File: config.mk
export PLATFORM = ihp-sg13g2
export DESIGN_NAME = mod_inverse_607
export DESIGN_NICKNAME = d
export VERILOG_FILES = /design/src/rtl/gf607_pkg.sv /design/src/rtl/barret_for_607.sv /design/src/rtl/mod_inverse_607.sv
export SDC_FILE = /design/constraint.sdc
export NUM_CORES = 1
export LEC_CHECK = 0
export BUFFER_PORTS_ARGS = -buffer_cell sg13g2_buf_2
export CAP_MARGIN = 20
export CORE_MARGIN = 24
export CORE_UTILIZATION = 45
export CTS_CLUSTER_DIAMETER = 30
export CTS_CLUSTER_SIZE = 4
export DETAILED_ROUTE_END_ITERATION = 6
export PLACE_DENSITY = 0.66
export SLEW_MARGIN = 20
export SYNTH_ARGS = -nofsm -noshare
export SYNTH_HDL_FRONTEND = slang
export SYNTH_SLANG_ARGS = --single-unit
File: constraint.sdc
create_clock -name clk -period 18.85 [get_ports clk]
set_input_delay 0.9425 -clock clk [delete_from_list [all_inputs] [get_ports clk]]
set_output_delay 0.9425 -clock clk [all_outputs]
set_load 0.02 [all_outputs]
File: src/rtl/gf607_pkg.sv
// Shared constants and state type for the GF(607) inversion datapath.
package gf607_pkg;

    localparam int unsigned GF_P   = 607;
    localparam int unsigned GF_EXP = 605;
    localparam int unsigned ELEM_W = 10;
    localparam int unsigned PROD_W = 19;

    typedef enum logic [1:0] {
        IDLE = 2'd0,
        SQR  = 2'd1,
        MUL  = 2'd2,
        FIN  = 2'd3
    } state_t;

endpackage

File: src/rtl/barret_for_607.sv
// Combinational Barrett reduction of a 19-bit product modulo 607.
// mu = floor(2^20 / 607) = 1727; for inputs below 2^19 the quotient estimate
// is short by at most one, so a single conditional subtract finishes it.
module barret_for_607
    import gf607_pkg::*;
(
    input  logic [PROD_W-1:0] din_a,
    output logic [ELEM_W-1:0] dout_r
);

    localparam logic [29:0] MU = 30'd1727;

    logic [9:0]  q;
    logic [10:0] r;

    // True remainder is below 2*607 < 2^11, so 11-bit wraparound arithmetic is exact.
    assign q      = 10'((30'(din_a) * MU) >> 20);
    assign r      = 11'(din_a[10:0] - 11'(20'(q) * 20'(GF_P)));
    assign dout_r = (r >= 11'(GF_P)) ? 10'(r - 11'(GF_P)) : r[9:0];

endmodule

File: src/rtl/mod_inverse_607.sv
// Fermat inversion in GF(607): dout_r = din_a^605 mod 607 by left-to-right
// square-and-multiply, one modular product per cycle through a shared reducer.
module mod_inverse_607
    import gf607_pkg::*;
#(
    parameter int unsigned P   = GF_P,
    parameter int unsigned EXP = GF_EXP
) (
    input  logic              clk,
    input  logic              rst_n,
    input  logic              start,
    input  logic [ELEM_W-1:0] din_a,
    output logic [ELEM_W-1:0] dout_r,
    output logic              busy,
    output logic              done,
    output logic              no_inv
);

    localparam logic [ELEM_W-1:0] P_E      = ELEM_W'(P);
    localparam logic [9:0]        EXP_BITS = 10'(EXP);

    state_t            state, state_nx;
    logic [ELEM_W-1:0] acc, acc_nx;
    logic [ELEM_W-1:0] base, base_nx;
    logic [3:0]        bit_idx, bit_nx;
    logic [ELEM_W-1:0] dout_nx;
    logic              no_inv_nx;
    logic [ELEM_W-1:0] mul_b;
    logic [PROD_W-1:0] prod;
    logic [ELEM_W-1:0] red_out;

    // Operand mux: squaring reuses acc, multiply step uses the captured base.
    assign mul_b = (state == MUL) ? base : acc;
    assign prod  = PROD_W'(20'(acc) * 20'(mul_b));

    barret_for_607 u_red (
        .din_a  (prod),
        .dout_r (red_out)
    );

    // Status decoded from registered state only.
    assign busy = (state != IDLE);
    assign done = (state == FIN);

    // State and datapath registers with asynchronous active-low reset.
    always_ff @(posedge clk or negedge rst_n) begin
        if (!rst_n) begin
            state   <= IDLE;
            acc     <= ELEM_W'(1);
            base    <= '0;
            bit_idx <= 4'd9;
            dout_r  <= '0;
            no_inv  <= 1'b0;
        end else begin
            state   <= state_nx;
            acc     <= acc_nx;
            base    <= base_nx;
            bit_idx <= bit_nx;
            dout_r  <= dout_nx;
            no_inv  <= no_inv_nx;
        end
    end

    // Next-state and datapath update; results are published only on entry to FIN.
    always_comb begin
        state_nx  = state;
        acc_nx    = acc;
        base_nx   = base;
        bit_nx    = bit_idx;
        dout_nx   = dout_r;
        no_inv_nx = no_inv;
        case (state)
            IDLE: begin
                if (start) begin
                    state_nx = SQR;
                    acc_nx   = ELEM_W'(1);
                    base_nx  = (din_a < P_E) ? din_a : din_a - P_E;
                    bit_nx   = 4'd9;
                end
            end
            SQR: begin
                acc_nx = red_out;
                if (EXP_BITS[bit_idx]) begin
                    state_nx = MUL;
                end else if (bit_idx == 4'd0) begin
                    state_nx  = FIN;
                    dout_nx   = red_out;
                    no_inv_nx = (base == '0);
                end else begin
                    bit_nx = bit_idx - 4'd1;
                end
            end
            MUL: begin
                acc_nx = red_out;
                if (bit_idx == 4'd0) begin
                    state_nx  = FIN;
                    dout_nx   = red_out;
                    no_inv_nx = (base == '0);
                end else begin
                    state_nx = SQR;
                    bit_nx   = bit_idx - 4'd1;
                end
            end
            FIN: begin
                state_nx = IDLE;
                acc_nx   = ELEM_W'(1);
                bit_nx   = 4'd9;
            end
            default: state_nx = IDLE;
        endcase
    end

endmodule

==> Word level (Yosys, flattened, before mapping) <==
Memories as Yosys holds them, arrays and structs flattened.
Cells that the tools add are included.
{ "word_totals": {"input_bits": 13, "elab_cells": 54, "mem_bits_ro": 16, "regBits": 37, "memories": 1} }
{ "memory_table": {"columns": ["name", "depth", "width", "read_ports", "rd_ports_with_merged_regs", "wr", "line_no", "text"], "rows": [
  ["(name not given)", 16, 1, 1, 0, 0, "mod_inverse_607.sv:83", "if (EXP_BITS[bit_idx]) begin"]
]} }
{ "op_classes": {"muxes": 21, "reduce_logical": 10, "eq_ne": 6, "mul": 3, "add_sub_neg": 4, "magnitude_cmp": 3} }
{ "ops": {"columns": ["cell", "n"], "rows": [
  ["10-bit two-way mux", 6],
  ["19-bit by 11-bit multiplier with 30-bit output (second input constant)", 1],
  ["10-bit case mux with 3 select lines", 1],
  ["10-bit case mux with 2 select lines", 1],
  ["10-bit subtractor (second input constant)", 2],
  ["10-bit by 10-bit multiplier with 19-bit output", 1],
  ["4-bit case mux with 4 select lines", 1],
  ["4-bit two-way mux", 3],
  ["11-bit by 10-bit greater-or-equal comparator with 1-bit output (second input constant)", 1],
  ["10-bit by 10-bit multiplier with 11-bit output (second input constant)", 1],
  ["11-bit subtractor", 1],
  ["10-bit logical NOT", 1],
  ["10-bit < comparator (second input constant)", 1],
  ["2-bit two-way mux", 4],
  ["2-bit case mux with 4 select lines", 1],
  ["2-bit AND reduction", 4],
  ["4-bit by 5-bit < comparator with 1-bit output (second input constant)", 1],
  ["2-bit equality test (second input constant)", 2],
  ["4-bit logical NOT", 1],
  ["2-bit != test (second input constant)", 2],
  ["2-bit nonzero test", 2],
  ["4-bit by 1-bit subtractor with 4-bit output (second input constant)", 1],
  ["1-bit two-way mux", 3],
  ["3-bit != test (second input constant)", 1],
  ["other kinds (4)", 4]
]} }

==> Longest topological paths before layout <==
Gate-level depths: netlist of the first run.
{ "depth": {"word_depth": 11, "mapped_depth": 73} }

==> Cells and area by module <==
From an unflattened synthesis of the first run, not the netlist that was laid out.
{ "hier_totals": {"hier_cells": 2784, "hier_area_um2": 30677.4} }
{ "by_module_without_submodules": {"columns": ["module", "area_each_um2", "cells_per_inst", "instances"], "rows": [
  ["barret_for_607", 18541.6, 1727, 1],
  ["mod_inverse_607", 12135.8, 1057, 1]
]} }

==> Least setup slack after synthesis of the first run <==
Ideal clock, no wire load.
{ "synth_path": {"path_type": "flip-flop to flip-flop", "startpoint": "register state[1]", "endpoint": "register dout_r[4]", "required_ps": 18731, "path_buffers": 18, "stages_incl_launch_ff": 66, "setup_ps": 119, "arrival_ps": 7536, "period_less_slack_ps": 7655, "setup_slack_ps": 11195, "path_cell_list": "dfrbpq_1 buf_8 nor2b_2 buf_8 buf_16 buf_8 buf_8 mux2_1 buf_2 a21o_1 a221oi_1 nand2b_1 xnor2_1 xor2_1 xnor2_1 xor2_1 xnor2_1 buf_4 (+30 left out) xnor2_1 xnor2_1 xnor2_1 xnor2_1 xnor2_1 a21oi_1 or3_1 buf_4 a221oi_1 a22oi_1 and4_1 buf_8 nand2_2 buf_4 mux2_1 a21o_1 a221oi_1 mux2_1"} }
{ "synth_via": {"elab_chain_cells": 11, "elab_cells_between_ends": 16} }
{ "synth_lines": {"columns": ["item", "line_no", "text"], "rows": [
  ["start, declared", "mod_inverse_607.sv:22", "state_t state, state_nx;"],
  ["start signal, assigned", "mod_inverse_607.sv:55", "state <= state_nx;"],
  ["2-bit equality test", "mod_inverse_607.sv:33, mod_inverse_607.sv:72", null],
  ["10-bit two-way mux", "mod_inverse_607.sv:33", "assign mul_b = (state == MUL) ? base : acc;"],
  ["10-bit by 10-bit multiplier with 19-bit output", "mod_inverse_607.sv:34", "assign prod = PROD_W'(20'(acc) * 20'(mul_b));"],
  ["19-bit by 11-bit multiplier with 30-bit output", "barret_for_607.sv:17", "assign q = 10'((30'(din_a) * MU) >> 20);"],
  ["10-bit by 10-bit multiplier with 11-bit output", "barret_for_607.sv:18", "assign r = 11'(din_a[10:0] - 11'(20'(q) * 20'(GF_P)));"],
  ["11-bit subtractor", "barret_for_607.sv:18", null],
  ["10-bit subtractor / 11-bit by 10-bit greater-or-equal comparator with 1-bit output (equally long branches)", "barret_for_607.sv:19", "assign dout_r = (r >= 11'(GF_P)) ? 10'(r - 11'(GF_P)) : r[9:0];"],
  ["10-bit two-way mux", "barret_for_607.sv:19", null],
  ["10-bit two-way mux", "mod_inverse_607.sv:85, mod_inverse_607.sv:95", null],
  ["10-bit two-way mux", "mod_inverse_607.sv:83", null],
  ["10-bit case mux with 2 select lines", "mod_inverse_607.sv:72", "case (state)"],
  ["end signal, assigned", "mod_inverse_607.sv:59", "dout_r <= dout_nx;"],
  ["end, declared", "mod_inverse_607.sv:13", "output logic [ELEM_W-1:0] dout_r,"]
]} }
Several ways; a longest one is shown, not always the timed one. The select of a mux whose other input is x is not followed.
A chain may end at the register's enable or synchronous reset.

==> Final worst setup path of the first run <==
Same ends and word-level chain as after synthesis.

==> results.toml, run 1 <==
[status]
outcome = "finished, final reports clean"

[worst_setup_path]
cp_num_buf_inv = 13
arrival_ns = 10.92
r2r_start = "state[1]"
startpoint = "state[1]"
crit_family = "compound AO/OA/AOI/OAI gates"
worstSetupPathType = "reg -> reg"
cp_common_cell = "buf_1"
slowest_stage = "xnor2_1"
path_depth = 60
cp_slowest_stage_delay_ns = 0.33
reg2reg_depth = 60
start_kind = "flip-flop"
cp.required_ns = 18.89
end_kind = "flip-flop"
cp_max_fo = 8

[layout]
antenna-diode-count = 0
fin_area_mm2 = 0.0390
syn_to_final_growth_pct = -6.71
layout.nets = 3705
drive_above_1_share_pct = 1.46

[timing]
worstMarginPinSlew_ns = 0.692
drv_slew = 0
fmax_mhz = 91.9
setup_tns_ns = 0
clock_skew_ns = 0.00287
relSlewSlack_pct = 72.4
period_needed_ns = 10.88
hold_viol = 0
fin_crit_sh_pct = 57.7
drv_fanout = 0
finalSetupViolations = 0
rsz0062_at_grt = "no"

[placement]
gp_congestion = 0.522
port_buffers = 25
dpl.hpwl_mm = 79.1
dpl_cell_area_mm2 = 0.0386

[synthesis]
synth-warning-count = 1
synth_area_per_cell_um2 = 10.6
synth.area.top_cells = "xnor2_1 13%, o21ai_1 8.2%, nand2_1 7.8%"
mappedNetlistArea_mm2 = 0.0418
synthDistinctLibCells = 38
yosysTopAreaCell = "xnor2_1"
synth_common_cells = "449 x nand2_1, 378 x o21ai_1, 375 x xnor2_1"
synth_top_area_share_pct = 13.0
synthFlopType = "dfrbpq_1"
synth-seq-cells = 37
postSynthCellCount = 3955
yosysSeqAreaShare_pct = 4.34
synth_most_common_cell = "nand2_1"
synth_nets = 3968

[clock_network]
clkSinkCount = 37
holdBufCountCts = 0
cts_buffers = 9
root_buffer = "buf_16"
postCtsSetupBuffers = 0
cts_tree = "built"
clkTransAtPathRegs_ns = 0.02
clk_path_buf_depth = 2
clk_latency_ns = 0.16
htreeDepth = 3
ctsResizeCount = 0

[route]
num_vias = 26000
drt_iter0_drc = 1849
first_pass_iters = 5
routed_wl_mm = 94.9
drc = 0
vias_per_cell = 7.03
wire_per_inst_um = 25.7
antenna_left = 0

[die]
ios = 26
core-area_mm2 = 0.0910
die_h_um = 353
initial_core_util_pct = 45.9
die-area_mm2 = 0.124
tap_cells = 0
die_x_um = 353
core.rowCount = 79

[global_route]
grt_antenna_before_repair = 0
track_usage_pct = 9.44
grt.metal3_usage_pct = 15.6
overflow = 0
grt.busiest_layer = "Metal2"
grt_max_degree = 9
metal4_usage_pct = 0.311
grt_pass1_wl_mm = 150
grtUsagemetal2_pct = 22.5
grt_pass1_vias = 24300

[min_path]
min_delay_path_depth = 2
hold_start = "no_inv"
hold_class = "reg -> reg"

[flow_run]
drv_cap = 0
[metal layers]
layer	routed length (um)	vias up
Metal1	-	12900
Metal2	45100	12000
Metal5	132	-
Metal4	6050	17
Metal3	43500	986
[layout make-up]
| class | instances | area (um2) |
|---|---|---|
| clock buffer | 9 | 408 |
| clock inverter | 3 | 16.3 |
| fill | 6007 | 52000 |
| inverter | 91 | 497 |
| multi-input combinational | 3263 | 34100 |
| sequential | 37 | 1810 |
| timing repair buffer | 290 | 2150 |
[logic make-up after synthesis]
kind of cell / synth area share [%]
and+or+nand+nor: 34.1
AOI/OAI and AO/OA: 24.4
buffers and inverters: 14.1
DFF: 4.34
xor gates and xnor gates: 16.5
muxes: 6.64
[final timing paths]
| path | to | slack, ns |
|---|---|---|
| max | dout_r[4] | 7.97 |
| min in group asynchronous | base[3] | 0.99 |
| max in group asynchronous | dout_r[6] | 17.41 |
| min | no_inv | 0.30 |
| min reg2reg | no_inv | 0.30 |
| max reg2reg | dout_r[4] | 7.97 |
[worst register-to-register path, delay by kind of cell, from the launching register on]
kind            cells  stage delay (ns)
xor+xnor            9             1.81
mux                 4             0.74
simple gates       15             2.54
buf+inv            13             2.59
compound gates     19             2.81
flops               1             0.25
[cells in the final DEF, fill, tap and decap left out, types with 43 or more instances in the layout]
cell type,netlist,final
buf_1,305,265
nand4_1,58,58
nor2_1,335,335
a22oi_1,99,99
nor2b_1,43,43
nor3_1,122,122
mux2_1,153,153
xor2_1,99,99
nor4_1,52,52
a221oi_1,119,119
a21oi_1,300,300
and2_1,133,133
nand3_1,156,156
xnor2_1,375,375
nand2b_1,90,90
a21o_1,94,94
nand2_1,449,449
inv_1,90,93
o21ai_1,378,378
or2_1,68,68
[flip-flops by register name, summed over array words and instances, names as in the netlist]
| signal | cells |
|---|---|
| bit_idx | 4 |
| state | 2 |
| dout_r | 10 |
| no_inv | 1 |
| base | 10 |
| acc | 10 |
[through the flow]
stage	setup WS, ns	hold slack (ns)	instances	utilization (%)
floorplan	11.20	0.270	3955	-
global placement	8.48	0.284	3681	42.4
detailed placement	8.16	0.286	3681	42.4
CTS	8.14	0.301	3693	42.9
global route	6.89	0.317	3693	42.9
finish	7.97	0.298	3693	42.9
Power of run 1 is not shown: default switching activity piles up to over one toggle a cycle in this logic, so the estimate is an artifact.
==> run 2, diff against run 1 <==
--- a/config.mk
+++ b/config.mk
@@ -12,7 +12,7 @@
 export CTS_CLUSTER_DIAMETER = 30
 export CTS_CLUSTER_SIZE = 4
 export DETAILED_ROUTE_END_ITERATION = 6
-export PLACE_DENSITY = 0.66
+export PLACE_DENSITY = 0.68
 export SLEW_MARGIN = 20
 export SYNTH_ARGS = -nofsm -noshare
 export SYNTH_HDL_FRONTEND = slang
==> constraint.sdc (replaced) <==
create_clock -name clk -period 8.9 [get_ports clk]
set_input_delay 0.445 -clock clk [delete_from_list [all_inputs] [get_ports clk]]
set_output_delay 0.445 -clock clk [all_outputs]
set_load 0.02 [all_outputs]
==> run 2 against run 1 <==
Against the previous run:
- register-to-register slack worse by 7.6 ns
- worst setup slack got worse by 7.6 ns
- final area up 12%
- critical path type unchanged
- critical path depth shrank 1
==> results.toml, run 2 (synthesis results as in run 1) <==
[route]
antenna_left = 0
first_pass_iters = 5
wire_per_inst_um = 24.1
routed_wl_mm = 99.9
drc = 0
drt_iter0_drc = 1885
vias_per_cell = 6.73
num_vias = 28000

[timing]
fmax_mhz = 117
worstMarginPinSlew_ns = 0.502
drv_fanout = 0
finalSetupViolations = 0
timing.hold.ws_ns = 0.297
clock_skew_ns = 0.00287
relSlewSlack_pct = 80.0
hold_viol = 0
fin_crit_sh_pct = 95.7
period_needed_ns = 8.52
drv_slew = 0

[min_path]
min_delay_path_depth = 2
hold_start = "dout_r[5]"
whs_endpoint = "dout_r[5]"
hold_class = "reg -> reg"

[worst_setup_path]
slowest_stage = "nor2b_2"
cp_slowest_stage_delay_ns = 0.26
cp_max_fo = 8
start_kind = "flip-flop"
end_kind = "flip-flop"
reg2reg_depth = 59
worstSetupPathType = "reg -> reg"
rr_endpoint = "dout_r[8]"
arrival_ns = 8.56
r2r_start = "state[1]"
cp_common_cell = "o21ai_1"
rrSetupSlack_ns = 0.38
cp.required_ns = 8.94

[flow_run]
drv_cap = 0

[die]
die-area_mm2 = 0.124
core.rowCount = 79
die_h_um = 353
tap_cells = 0
core-area_mm2 = 0.0910
initial_core_util_pct = 45.9
ios = 26
die_x_um = 353

[layout]
antenna-diode-count = 0
drive_above_1_share_pct = 7.89
layout.nets = 4167
fin_area_mm2 = 0.0435
most-common-layout-cells = "561 x buf_1, 430 x nand2_1, 378 x o21ai_1, 375 x xnor2_1, 317 x nor2_1"
reg_top3 = "acc (10), base (10), dout_r (10)"
syn_to_final_growth_pct = 4.05
fin_cells = 4155
final_common_cell = "buf_1"

[placement]
dpl_cell_area_mm2 = 0.0397
dpl.hpwl_mm = 79.6
port_buffers = 25
gp_congestion = 0.528
dp.cells = 3811

[global_route]
grt_max_degree = 9
grt_pass1_wl_mm = 152
grt_antenna_before_repair = 0
grtUsagemetal2_pct = 22.8
grt.busiest_layer = "Metal2"
grt.metal3_usage_pct = 15.4
metal4_usage_pct = 0.582
overflow = 0
track_usage_pct = 9.52
grt_pass1_vias = 25100

[clock_network]
clkSinkCount = 37
htreeDepth = 3
cts_buffers = 9
clkTransAtPathRegs_ns = 0.02
clk_latency_ns = 0.16
clk_path_buf_depth = 2
cts_tree = "built"
holdBufCountCts = 0
root_buffer = "buf_16"

[status]
outcome = "finished, final reports clean"
run 2: cell types whose count changed in the layout (fill, tap and decap cells not counted), sizes merged:
cell / change
buf: +462
run 2: worst max-delay path: cells and delay by family, from the launching register on:
kind,cells,cell delay [ns]
buffers and inverters,13,1.49
flip-flops,1,0.20
AND/OR/NAND/NOR,13,1.73
AO/OA/AOI/OAI,19,2.55
multiplexers,3,0.53
XOR/XNOR,11,1.87
run 2: routing by layer:
layer,vias to the layer above,wire length (um)
Metal1,13900,-
Metal4,4,7690
Metal2,12900,48200
Metal3,1195,44000
Metal5,-,38
run 2: final cells by class:
| cell class | count | area, um2 |
|---|---|---|
| clock buffers | 9 | 408 |
| multi-input cells | 3263 | 34600 |
| inverters | 91 | 499 |
| repair buffers | 752 | 6160 |
| flip-flops and latches | 37 | 1820 |
| clock inverters | 3 | 16.3 |
| fillers | 5832 | 47500 |
run 2: per-stage QoR:
step           setup slack, ns  utilization, %  setup TNS (ns)
3_3_place_gp            -0.217            43.6           -1.36
6_report                 0.382            47.8               0
3_5_place_dp            -0.374            43.6           -4.17
4_1_cts                 0.0169            44.5               0
2_1_floorplan             1.25               -               0
5_1_grt                 -0.212            47.8           -1.52
run 2: repair_timing:
action,in CTS,in global routing
setup endpoints to repair,20,20
pin swaps,26,218
resized for setup,15,180
setup buffers,38,294
hold endpoints to repair,0,0
gates cloned,0,0
run 2: worst max path at each step:
stage	startpoint	to	slack, ns	cells past startpoint
2_1_floorplan	state[1]	dout_r[4]	1.25	65
3_3_place_gp	state[1]	dout_r[8]	-0.22	51
3_5_place_dp	state[1]	dout_r[8]	-0.37	52
4_1_cts	state[1]	dout_r[8]	0.02	54
5_1_grt	state[1]	dout_r[8]	-0.21	58
6_report	state[1]	dout_r[8]	0.38	59
Power of run 2 is left out for the same reason.
==> run 3, diff against run 2 <==
--- a/config.mk
+++ b/config.mk
@@ -5,14 +5,14 @@
 export SDC_FILE = /design/constraint.sdc
 export NUM_CORES = 1
 export LEC_CHECK = 0
-export BUFFER_PORTS_ARGS = -buffer_cell sg13g2_buf_2
+export BUFFER_PORTS_ARGS = -buffer_cell sg13g2_buf_4
 export CAP_MARGIN = 20
 export CORE_MARGIN = 24
 export CORE_UTILIZATION = 45
 export CTS_CLUSTER_DIAMETER = 30
 export CTS_CLUSTER_SIZE = 4
 export DETAILED_ROUTE_END_ITERATION = 6
-export PLACE_DENSITY = 0.68
+export PLACE_DENSITY = 0.66
 export SLEW_MARGIN = 20
 export SYNTH_ARGS = -nofsm -noshare
 export SYNTH_HDL_FRONTEND = slang
==> constraint.sdc (replaced) <==
create_clock -name clk -period 9 [get_ports clk]
set_input_delay 0.45 -clock clk [delete_from_list [all_inputs] [get_ports clk]]
set_output_delay 0.45 -clock clk [all_outputs]
set_load 0.02 [all_outputs]
==> run 3 against run 2 <==
Against the previous run:
- global-route usage rose by 0.20 points
- non-clock buffer count decreased by 42
- die area is the same
- critical path type unchanged
- highest routed layer unchanged
==> results.toml, run 3 (synthesis results as in run 1) <==
[layout]
fin_area_mm2 = 0.0431
fill_cells = 5937
syn_to_final_growth_pct = 3.03
drive_above_1_share_pct = 6.95
most-common-layout-cells = "533 x buf_1, 435 x nand2_1, 378 x o21ai_1, 375 x xnor2_1, 315 x nor2_1"
antenna-diode-count = 0
layout.nets = 4125
final_common_cell = "buf_1"
reg_top3 = "acc (10), base (10), dout_r (10)"

[worst_setup_path]
start_kind = "flip-flop"
rrSetupSlack_ns = 0.42
cp_slowest_stage_delay_ns = 0.25
arrival_ns = 8.62
rr_endpoint = "dout_r[4]"
end_kind = "flip-flop"
reg2reg_depth = 61
worstSetupPathType = "reg -> reg"
cp_common_cell = "buf_2"
slowest_stage = "and4_2"
cp.required_ns = 9.04
r2r_start = "state[1]"
cp_max_fo = 8

[route]
antenna_left = 0
first_pass_iters = 7
drc = 0
drt_iter0_drc = 1979
routed_wl_mm = 101
wire_per_inst_um = 24.4
vias_per_cell = 6.69
num_vias = 27500

[clock_network]
clkTransAtPathRegs_ns = 0.02
htreeDepth = 3
cts_tree = "built"
cts_buffers = 9
clk_latency_ns = 0.16
root_buffer = "buf_16"
holdBufCountCts = 0
clk_path_buf_depth = 2
clkSinkCount = 37

[global_route]
grt_pass1_wl_mm = 155
track_usage_pct = 9.72
grt_pass1_vias = 25200
grt_antenna_before_repair = 0
grt_max_degree = 9
overflow = 0

[timing]
drv_fanout = 0
drv_slew = 0
relSlewSlack_pct = 80.2
finalSetupViolations = 0
setup_ws_ns = 0.419
timing.hold.ws_ns = 0.299
clock_skew_ns = 0.00431
hold_viol = 0
fin_crit_sh_pct = 95.3
period_needed_ns = 8.58
worstMarginPinSlew_ns = 0.497
fmax_mhz = 117

[placement]
port_buffers = 25
dpl.hpwl_mm = 81.1
gp_congestion = 0.536
dpl_cell_area_mm2 = 0.0399
pre_cts_slack_ns = -0.312

[min_path]
hold_start = "dout_r[5]"
whs_endpoint = "dout_r[5]"
min_delay_path_depth = 2
hold_class = "reg -> reg"

[die]
core.rowCount = 79
die_x_um = 353
ios = 26
initial_core_util_pct = 45.9
core-area_mm2 = 0.0910
die-area_mm2 = 0.124
die_h_um = 353
tap_cells = 0

[status]
outcome = "finished, final reports clean"

[flow_run]
drv_cap = 0
run 3: cell count changes in the layout (fill, tap and decap cells not counted), sizes merged:
cell	change
buf	-42
run 3: worst max-delay path by stage:
stage | from | end | slack (ns) | depth (start not counted)
detailed placement | state[1] | acc[8] | -0.31 | 52
global route | state[1] | dout_r[2] | -0.21 | 58
floorplan | state[1] | dout_r[4] | 1.35 | 65
CTS | state[1] | dout_r[4] | 0.03 | 57
finish | state[1] | dout_r[4] | 0.42 | 61
global placement | state[1] | dout_r[8] | -0.17 | 50
run 3: through the flow:
step           util [%]  cells  TNS [ns]
6_report           47.3   4113         0
3_5_place_dp       43.8   3817     -3.39
3_3_place_gp       43.8   3817     -1.04
2_1_floorplan         -   3955         0
5_1_grt            47.3   4113     -2.13
4_1_cts            44.6   3853         0
run 3: worst max-delay path: cells and delay by family, from the launching register on:
kind	cells	cell delay (ns)
DFF	1	0.21
buffers and inverters	14	1.70
AOI/OAI and AO/OA	17	2.11
xor gates and xnor gates	9	1.29
muxes	4	0.65
and+or+nand+nor	17	2.48
run 3: area by class of cell:
class | instances | area [um2] | share of cell area, %
multi-input combinational | 3263 | 34500 | 80.1
timing repair buffer | 710 | 5860 | 13.6
sequential | 37 | 1810 | 4.21
inverter | 91 | 497 | 1.15
clock buffer | 9 | 408 | 0.948
clock inverter | 3 | 16.3 | 0.0379
run 3: repair_timing:
item                                    in CTS  in global routing
setup buffers                               24                260
endpoints found under the setup margin      20                 20
resized for setup                            8                136
pin swaps                                   15                171
endpoints found under the hold margin        0                  0
run 3: layer usage:
layer	track usage [%]	wire length (um)	vias to the layer above
Metal5	0	89	-
Metal4	0.525	6980	15
Metal3	15.7	44100	1104
Metal2	23.4	49400	12600
Metal1	-	-	13800
Power of run 3 is left out for the same reason.
